--- src/rtl/gpio_switch_debounce_pkg.sv ---
// Shared constants and width helpers for the switch debounce slice.
package gpio_defs;

    // Default number of board switches feeding gpio_top.
    localparam int NUM_SW_DEF = 16;

    // Default number of consecutive differing samples needed to accept a level.
    localparam int DB_TICKS_DEF = 20;

    // Per-bit debounce counter width; must hold values up to DB_TICKS.
    function automatic int db_cnt_w(input int db_ticks);
        return $clog2(db_ticks + 1);
    endfunction

    // Prescaler counter width; a divide-by-one prescaler still needs one bit.
    function automatic int tick_cnt_w(input int tick_div);
        return (tick_div > 1) ? $clog2(tick_div) : 1;
    endfunction

    localparam int DB_CNT_W_DEF = db_cnt_w(DB_TICKS_DEF);

endpackage

--- src/rtl/gpio_db_cell.sv ---
// Single-bit debouncer: accepts a new level after DB_TICKS consecutive
// sample ticks on which the synchronised input differs from the held level.
module gpio_db_cell
    import gpio_defs::*;
#(
    parameter int DB_TICKS = DB_TICKS_DEF
) (
    input  logic clk,
    input  logic rst,
    input  logic tick,
    input  logic sync,
    output logic db,
    output logic rise,
    output logic fall
);

    localparam int                   CNT_W    = db_cnt_w(DB_TICKS);
    localparam logic [CNT_W-1:0]     CNT_LAST = CNT_W'(DB_TICKS - 1);

    logic [CNT_W-1:0] db_cnt_r;
    logic [CNT_W-1:0] db_cnt_nxt_s;
    logic             db_r;
    logic             db_nxt_s;
    logic             rise_r;
    logic             rise_nxt_s;
    logic             fall_r;
    logic             fall_nxt_s;

    // Next-state: any agreeing cycle clears progress; differing ticks count up to acceptance.
    always_comb begin
        db_cnt_nxt_s = db_cnt_r;
        db_nxt_s     = db_r;
        rise_nxt_s   = 1'b0;
        fall_nxt_s   = 1'b0;
        if (sync == db_r) begin
            db_cnt_nxt_s = {CNT_W{1'b0}};
        end else if (tick) begin
            if (db_cnt_r == CNT_LAST) begin
                db_nxt_s     = sync;
                db_cnt_nxt_s = {CNT_W{1'b0}};
                rise_nxt_s   = sync;
                fall_nxt_s   = ~sync;
            end else begin
                db_cnt_nxt_s = db_cnt_r + 1'b1;
            end
        end else begin
            db_cnt_nxt_s = db_cnt_r;
        end
    end

    // State and registered event pulses; reset discards any debounce progress.
    always_ff @(posedge clk) begin
        if (rst) begin
            db_cnt_r <= {CNT_W{1'b0}};
            db_r     <= 1'b0;
            rise_r   <= 1'b0;
            fall_r   <= 1'b0;
        end else begin
            db_cnt_r <= db_cnt_nxt_s;
            db_r     <= db_nxt_s;
            rise_r   <= rise_nxt_s;
            fall_r   <= fall_nxt_s;
        end
    end

    assign db   = db_r;
    assign rise = rise_r;
    assign fall = fall_r;

endmodule

--- src/rtl/gpio_switch_debounce.sv ---
// Raw switch conditioner: per-bit synchroniser, shared sample-tick prescaler,
// per-bit debounce cells and an aggregate change strobe for gpio_top.
module gpio_switch_debounce
    import gpio_defs::*;
#(
    parameter int NUM_SW      = NUM_SW_DEF,
    parameter int SYNC_STAGES = 2,
    parameter int TICK_DIV    = 50000,
    parameter int DB_TICKS    = DB_TICKS_DEF
) (
    input  logic              clk,
    input  logic              rst,
    input  logic [NUM_SW-1:0] sw_raw_i,
    output logic [NUM_SW-1:0] sw_db_o,
    output logic [NUM_SW-1:0] sw_rise_o,
    output logic [NUM_SW-1:0] sw_fall_o,
    output logic              sw_chg_o,
    output logic              tick_o
);

    localparam int                TICK_W    = tick_cnt_w(TICK_DIV);
    localparam logic [TICK_W-1:0] TICK_LAST = TICK_W'(TICK_DIV - 1);

    logic [NUM_SW-1:0] sync_r [SYNC_STAGES];
    logic [NUM_SW-1:0] sw_sync_s;
    logic [TICK_W-1:0] tick_cnt_r;
    logic [TICK_W-1:0] tick_cnt_nxt_s;
    logic              tick_s;

    // Multi-flop synchroniser; the raw pins are used nowhere else.
    always_ff @(posedge clk) begin
        if (rst) begin
            for (int k = 0; k < SYNC_STAGES; k++) begin
                sync_r[k] <= {NUM_SW{1'b0}};
            end
        end else begin
            sync_r[0] <= sw_raw_i;
            for (int k = 1; k < SYNC_STAGES; k++) begin
                sync_r[k] <= sync_r[k-1];
            end
        end
    end

    assign sw_sync_s = sync_r[SYNC_STAGES-1];

    // Prescaler next count: wrap at TICK_DIV-1.
    always_comb begin
        tick_cnt_nxt_s = tick_cnt_r;
        if (tick_cnt_r == TICK_LAST) begin
            tick_cnt_nxt_s = {TICK_W{1'b0}};
        end else begin
            tick_cnt_nxt_s = tick_cnt_r + 1'b1;
        end
    end

    // Prescaler counter register.
    always_ff @(posedge clk) begin
        if (rst) begin
            tick_cnt_r <= {TICK_W{1'b0}};
        end else begin
            tick_cnt_r <= tick_cnt_nxt_s;
        end
    end

    // Strobe decodes the registered count; masked during reset so a
    // divide-by-one prescaler still reads 0 while rst is held.
    assign tick_s = (tick_cnt_r == TICK_LAST) & ~rst;
    assign tick_o = tick_s;

    for (genvar i = 0; i < NUM_SW; i++) begin : g_cell
        gpio_db_cell #(
            .DB_TICKS (DB_TICKS)
        ) u_cell (
            .clk  (clk),
            .rst  (rst),
            .tick (tick_s),
            .sync (sw_sync_s[i]),
            .db   (sw_db_o[i]),
            .rise (sw_rise_o[i]),
            .fall (sw_fall_o[i])
        );
    end

    assign sw_chg_o = (|sw_rise_o) | (|sw_fall_o);

endmodule

--- config.mk ---
export PLATFORM = ihp-sg13g2
export DESIGN_NAME = gpio_switch_debounce
export DESIGN_NICKNAME = d
export VERILOG_FILES = /design/src/rtl/gpio_switch_debounce_pkg.sv /design/src/rtl/gpio_db_cell.sv /design/src/rtl/gpio_switch_debounce.sv
export SDC_FILE = /design/constraint.sdc
export NUM_CORES = 1
export LEC_CHECK = 0
export BUFFER_PORTS_ARGS = -buffer_cell sg13g2_buf_2
export CORE_ASPECT_RATIO = 0.8
export CORE_MARGIN = 17
export CORE_UTILIZATION = 54
export DETAILED_ROUTE_END_ITERATION = 12
export PLACE_DENSITY_LB_ADDON = 0.08
export SYNTH_ARGS = -nofsm -noshare
export SYNTH_HDL_FRONTEND = slang
export SYNTH_SLANG_ARGS = --single-unit
export TNS_END_PERCENT = 20
--- constraint.sdc ---
create_clock -name clk -period 1.6 [get_ports clk]
set_input_delay 0.16 -clock clk [delete_from_list [all_inputs] [get_ports clk]]
set_output_delay 0.16 -clock clk [all_outputs]
set_load 0.03 [all_outputs]
==> results of run 1 <==
-- cells in the final DEF, fill, tap and decap left out, types with 3 or more instances in the layout --
cell             n
a21oi_1         58
mux2_1          27
dfrbpq_1       175
dlygate4sd3_1   16
buf_16          16
nor2b_1         54
nand2_1         51
nand3_1         43
nor2_1          74
o21ai_1         36
and2_1          26
nor3_1          34
nand2b_1        22
nor4_2           7
buf_8           37
buf_2           84
xor2_1          34
and4_1           8
buf_4            3
nand4_1         27
nor4_1          27
tiehi          176
or2_1            9
xnor2_1         18
nand3b_1        14
or4_1            6
inv_1           63
buf_1           59
-- where the power goes --
| group | internal (mW) | total (mW) | switching (mW) |
|---|---|---|---|
| logic | 0.0707 | 0.187 | 0.117 |
| registers | 6.00 | 6.02 | 0.0171 |
| clock network | 3.00 | 4.46 | 1.46 |
| total | 9.07 | 10.7 | 1.59 |
-- kinds of logic after synthesis --
group / synth area share
compound gates: 0.0573
mux: 0.0316
other cells: 0.000468
xor+xnor: 0.0486
buf+inv: 0.0648
simple gates: 0.242
flops: 0.555
-- worst min-delay path, stage by stage --
cell and delay, ns:
buf_2 0.13, nor4_2 0.09, mux2_1 0.10, a21oi_1 0.05
-- registers in the layout (all words and copies together) (netlist names) --
register	flops
g_cell.u_cell.db	16
g_cell.u_cell.db_cnt_r	80
g_cell.u_cell.fall	16
g_cell.u_cell.rise	16
sync_r	32
tick_cnt_r	16
-- cells in the mapped netlist --
cell | n | area (um^2)
nand3_1 | 43 | 390
nand3b_1 | 14 | 178
and2_1 | 26 | 236
nand2_1 | 51 | 370
nor3_1 | 34 | 308
inv_2 | 1 | 7.26
xnor2_1 | 18 | 261
nor4_2 | 3 | 65.3
nand4_1 | 27 | 294
o21ai_1 | 36 | 327
xor2_1 | 34 | 494
buf_4 | 3 | 43.5
dfrbpq_1 | 176 | 8620
or2_1 | 9 | 81.6
inv_1 | 47 | 256
nor2_1 | 75 | 544
nand2b_1 | 22 | 200
buf_1 | 88 | 639
buf_8 | 1 | 23.6
a22oi_1 | 1 | 10.8
tiehi | 1 | 7.26
a21o_1 | 2 | 25.4
or3_1 | 2 | 25.4
nor2b_1 | 55 | 499
or4_1 | 6 | 87.1
buf_2 | 4 | 36.3
nor4_1 | 31 | 337
nor2_2 | 1 | 10.9
and3_1 | 1 | 12.7
and4_1 | 8 | 116
a21oi_1 | 58 | 526
mux2_1 | 27 | 490
-- cell type report --
class                   count  area (um^2)
multi-input cells         584         5940
clock inverters            16         87.1
inverters                  48          263
fillers                  1297         8590
repair buffers            166         1590
tie cells                 176         1280
clock buffers              49         1500
flip-flops and latches    176         8620
-- final timing paths --
| kind | to | slack [ns] | cells after the start |
|---|---|---|---|
| worst max-delay path | tick_o | 0.04 | 8 |
| worst min register to register | sync_r[0][29]$_SDFF_PP0_ | 0.26 | 1 |
| worst min-delay path | g_cell[2].u_cell.db_cnt_r[4]$_SDFFE_PP0P_ | 0.20 | 4 |
| worst max register to register | g_cell[13].u_cell.db$_SDFFE_PP0P_ | 0.06 | 10 |
-- metrics by stage --
stage	util	TNS [ns]	setup WS (ns)	power (mW)	std cells
6_report	0.692	0	0.0371	10.7	1215
4_1_cts	0.686	0	0.0114	10.7	1206
2_1_floorplan	-	0	0.0979	6.17	1080
5_1_grt	0.692	-0.349	-0.0628	10.9	1215
3_3_place_gp	0.618	0	0.0859	6.23	1122
3_5_place_dp	0.618	0	0.0543	6.23	1122
-- per-layer routing --
| layer | global-route usage | vias to the layer above | share of wire |
|---|---|---|---|
| Metal4 | 0 | 2 | 0.020 |
| Metal1 | - | 3568 | - |
| Metal2 | 0.215 | 2842 | 0.51 |
| Metal5 | 0 | - | 0.0014 |
| Metal3 | 0.155 | 76 | 0.47 |
-- timing repair --
item | CTS | global route
pin swaps | 3 | 5
setup buffers | 3 | 9
hold buffers | 16 | 0
gates resized for setup | 2 | 13
hold endpoints to repair | 16 | 0
setup endpoints to repair | 1 | 36
gates cloned | 0 | 0
==> impl_metrics.ini, run 1 <==
[timing]
drv_fanout = 1
skew_ns = 0.00563
max_freq_mhz = 640
rsz0062_at_grt = true
min_period_ns = 1.56
finalHoldViolCount = 0
slew_viol_final = 0
setup_viol = 0
tightest_slew_ns = 0.342
hold_slack_ns = 0.202
slew_headroom = 0.864
post-route-period-util = 0.977

[job]
drv_cap = 0

[yosys]
yosys_register_bits = 176
yosysWarnings = 1
ys_seq_area_frac = 0.555
syn_avg_cell_area_um2 = 17.2
syn_area_um2 = 15500
synth_cells = 905
yosysUniqueCellTypes = 32

[power_and_ir_drop]
power.density_nw_per_um2 = 553
power_leakage_nw = 653
peakVddDrop_mv = 9.97

[cells_and_area]
nets = 1219
area_delta_synth_final_pct = 24.2
stdcell_area_um2 = 19300
drive_above_1_share = 0.125
antennaDiodeCount = 0

[route]
first_pass_iters = 4
drc = 0
ant_nets = 0
wl_um = 27900
routedWlPerCell_um = 23.0
vias = 6488
wl_metal3_um = 13200
drt_iter0_drc = 276
viasPerCell = 5.34
wl_metal4_um = 559
wl_metal2_um = 14100

[worst_setup_path]
worst-setup-path-type = reg -> out
required_ns = 1.44
r2r-start = tick_cnt_r[1]$_SDFF_PP0_
slowest_delay_ns = 0.18
worstSetupStartpointType = register
worstSetupEndpointType = primary output
arrival_ns = 1.40
startpoint = tick_cnt_r[1]$_SDFF_PP0_
crit_slowest_cell = dfrbpq_1
cpLargestDelayFamily = simple AND/OR/NAND/NOR gates
cpMostUsedCell = buf_8
cp_max_fo = 7
crit_path_cell_trace = nand4_1 -> buf_1 -> nor4_2 -> nand3_1 -> inv_2 -> buf_8 -> buf_8 -> buf_8
crit_buf_inv = 5

[run_status]
violations = fanout limit
status = complete, but fails checks

[grt]
grtUsageTotal = 0.0907
grt_max_degree = 17
antenna_found_initial = 0
grt_pass1_wl_um = 43700
grt_remaining_overflow = 0
grt_pass1_vias = 6673

[die]
start_util = 0.557
die_x_um = 224
nWellTaps = 0
fp-row-count = 39
die_h_um = 186
core_area_um2 = 27900
io_pins = 68
die_area_um2 = 41500

[place]
gp_congestion = 0.499
place_area_um2 = 17200
dpl.hpwl_um = 20700
portBuffers = 67

[clock_network]
cts.path.max_buffers = 3
cts.clk_slew.worst_paths_ns = 0.03
clock_latency_ns = 0.37
cts_tree = done
cts_root_buf = buf_8
cts_sinks = 176
cts_buffers = 49
cts_max_level = 5

[min_path]
min_from = rst
hp-class = in -> reg
Power figures use the tool's default switching activity.
==> run 2, diff against run 1 <==
--- a/config.mk
+++ b/config.mk
@@ -5,10 +5,11 @@
 export SDC_FILE = /design/constraint.sdc
 export NUM_CORES = 1
 export LEC_CHECK = 0
+export ABC_AREA = 1
 export BUFFER_PORTS_ARGS = -buffer_cell sg13g2_buf_2
 export CORE_ASPECT_RATIO = 0.8
 export CORE_MARGIN = 17
-export CORE_UTILIZATION = 54
+export CORE_UTILIZATION = 53
 export DETAILED_ROUTE_END_ITERATION = 12
 export PLACE_DENSITY_LB_ADDON = 0.08
 export SYNTH_ARGS = -nofsm -noshare
==> run 2 against run 1 <==
Net effect: the run still ends with fanout limit unresolved; register-to-register slack better by 0.03 ns; global-route usage decreased by 0.68 points; sequential power hardly changed; wire length is 12% lower; setup slack improved by 0.052 ns; clock power shrank 0.9%; total power down 0.55%; clock-buffer cell count unchanged; combinational power fell by 8%; critical path depth is 5 higher; die area decreased by 3.8%; highest routed layer is now Metal4.
==> impl_metrics.ini, run 2 <==
[yosys]
ys_seq_area_frac = 0.593
synthFlopType = dfrbpq_1
yosys_register_bits = 176
synth_xor_area_frac = 0.0110
synthMuxAreaShare = 0
synthTopCellsByCount = 176 x dfrbpq_1, 133 x nor2_1, 83 x inv_1
synth_compound_area_frac = 0.0593
synth_area_leaders = dfrbpq_1 59%, nor2_1 6.6%, nor3_1 4.9%, nor2b_1 4.2%, buf_1 3.6%
syn_avg_cell_area_um2 = 16.6
yosysUniqueCellTypes = 29
synth_cells = 874
syn_area_um2 = 14500
yosysTopAreaCell = dfrbpq_1
synth_comb_area_leader = simple AND/OR/NAND/NOR gates
synth_simple_gate_area_frac = 0.266
yosysWarnings = 1
synth.most_common_cell = dfrbpq_1
yosys.area.top_type_share = 0.593

[timing]
rsz0062_at_grt = true
slew_viol_final = 0
drv_fanout = 1
post-route-period-util = 0.944
max_freq_mhz = 662
setup_viol = 0
finalHoldViolCount = 0
slew_headroom = 0.856
setup_slack_ns = 0.0890
hold_slack_ns = 0.254
min_period_ns = 1.51
setup_tns_ns = 0
skew_ns = 0.0217
tightest_slew_ns = 0.360

[worst_setup_path]
regToRegSetupSlack_ns = 0.09
required_ns = 1.84
arrival_ns = 1.75
startpoint = tick_cnt_r[5]$_SDFF_PP0_
r2r-start = tick_cnt_r[5]$_SDFF_PP0_
cp_max_fo = 5
worstSetupStartpointType = register
worst-setup-path-type = reg -> reg
worstSetupEndpointType = register

[min_path]
hp-class = reg -> reg
min_from = sync_r[0][13]$_SDFF_PP0_

[clock_network]
cts_root_buf = buf_8
cts.clk_slew.worst_paths_ns = 0.03
cts_tree = done
cts_sinks = 176
cts_max_level = 5
cts.path.max_buffers = 3
cts_buffers = 49
clock_latency_ns = 0.38

[grt]
grt_pass1_wl_um = 38800
antenna_found_initial = 0
grt_pass1_vias = 6250
grt_max_degree = 17
grtUsageTotal = 0.0839
grt_remaining_overflow = 0

[place]
dpl.hpwl_um = 18400
place_area_um2 = 16200
gp_congestion = 0.485
pre_cts_ws_ns = 0.0328
portBuffers = 67

[die]
start_util = 0.548
fp-row-count = 38
die_h_um = 182
die_area_um2 = 39900
die_x_um = 219
nWellTaps = 0
io_pins = 68
core_area_um2 = 26500

[cells_and_area]
final_cell_mix = 176 x tiehi, 168 x dfrbpq_1, 126 x nor2_1, 95 x inv_1, 75 x buf_2
nets = 1178
drive_above_1_share = 0.146
final_common_cell = tiehi
reg.largest.list = g_cell.u_cell.db_cnt_r (80), sync_r (32)
stdcell_area_um2 = 18300
largest_reg_flops = 80
area_delta_synth_final_pct = 25.9
antennaDiodeCount = 0
top_register = g_cell.u_cell.db_cnt_r

[route]
routedWlPerCell_um = 21.0
first_pass_iters = 4
wl_um = 24700
drt_iter0_drc = 253
vias = 6078
drc = 0
viasPerCell = 5.18
ant_nets = 0

[power_and_ir_drop]
power.density_nw_per_um2 = 580
peakVddDrop_mv = 8.50
power_leakage_nw = 616

[run_status]
status = complete, but fails checks
violations = fanout limit

[job]
drv_cap = 0
run 2: final timing paths:
path | cells after the start | end
worst max-delay path | 13 | g_cell[11].u_cell.db_cnt_r[3]$_SDFFE_PP0P_
worst min-delay path | 1 | sync_r[0][29]$_SDFF_PP0_
worst max register to register | 13 | g_cell[11].u_cell.db_cnt_r[3]$_SDFFE_PP0P_
worst min register to register | 1 | sync_r[0][29]$_SDFF_PP0_
run 2: cell type report:
class / instances / area (um^2)
Sequential cell: 176 / 8640
Fill cell: 1284 / 8250
Multi-Input combinational cell: 537 / 4960
Clock buffer: 49 / 1500
Timing Repair Buffer: 136 / 1360
Tie cell: 176 / 1280
Inverter: 84 / 466
Clock inverter: 16 / 87.1
run 2: where the power goes:
group,switching (mW),internal (mW),total [mW]
Sequential,0.0140,6.00,6.02
Clock,1.42,3.00,4.42
Combinational,0.100,0.0723,0.172
Total,1.53,9.07,10.6
run 2: timing repair:
| action | in CTS | in global routing |
|---|---|---|
| hold buffers | 17 | 0 |
| endpoints found under the setup margin | 1 | 58 |
| hold endpoints to repair | 17 | 0 |
| setup buffers | 3 | 13 |
| resized for setup | 6 | 31 |
| pin swaps | 1 | 13 |
run 2: per-layer routing:
layer | up-vias | part of all wire | routed length (um) | GRT usage
Metal5 | - | 0 | 0 | 0
Metal4 | 0 | 0.012 | 297 | 0.00165
Metal3 | 51 | 0.45 | 11000 | 0.137
Metal2 | 2646 | 0.54 | 13300 | 0.204
Metal1 | 3381 | - | - | -
run 2: cells by family after synthesis:
| kind of cell | after synthesis |
|---|---|
| AO/OA/AOI/OAI | 90 |
| XOR/XNOR | 11 |
| buffers and inverters | 160 |
| flip-flops | 176 |
| other | 1 |
| AND/OR/NAND/NOR | 436 |
run 2: critical path, stage by stage (launching register included):
cell and delay [ns]:
dfrbpq_2 0.20, inv_1 0.05, nand4_1 0.13, nor3_2 0.13, nand2_2 0.08, nor2_2 0.09
buf_2 0.10, inv_2 0.03, buf_1 0.13, nor2_1 0.13, inv_1 0.08, nor2_1 0.08
nor2_1 0.05, nor3_1 0.08
run 2: through the flow:
step / cells / utilization / total power [mW]
final: 1174 / 0.689 / 10.6
after global routing: 1174 / 0.689 / 10.9
after CTS: 1161 / 0.681 / 10.6
after detailed placement: 1076 / 0.608 / 6.20
after global placement: 1076 / 0.608 / 6.20
after floorplan: 1049 / - / 6.17
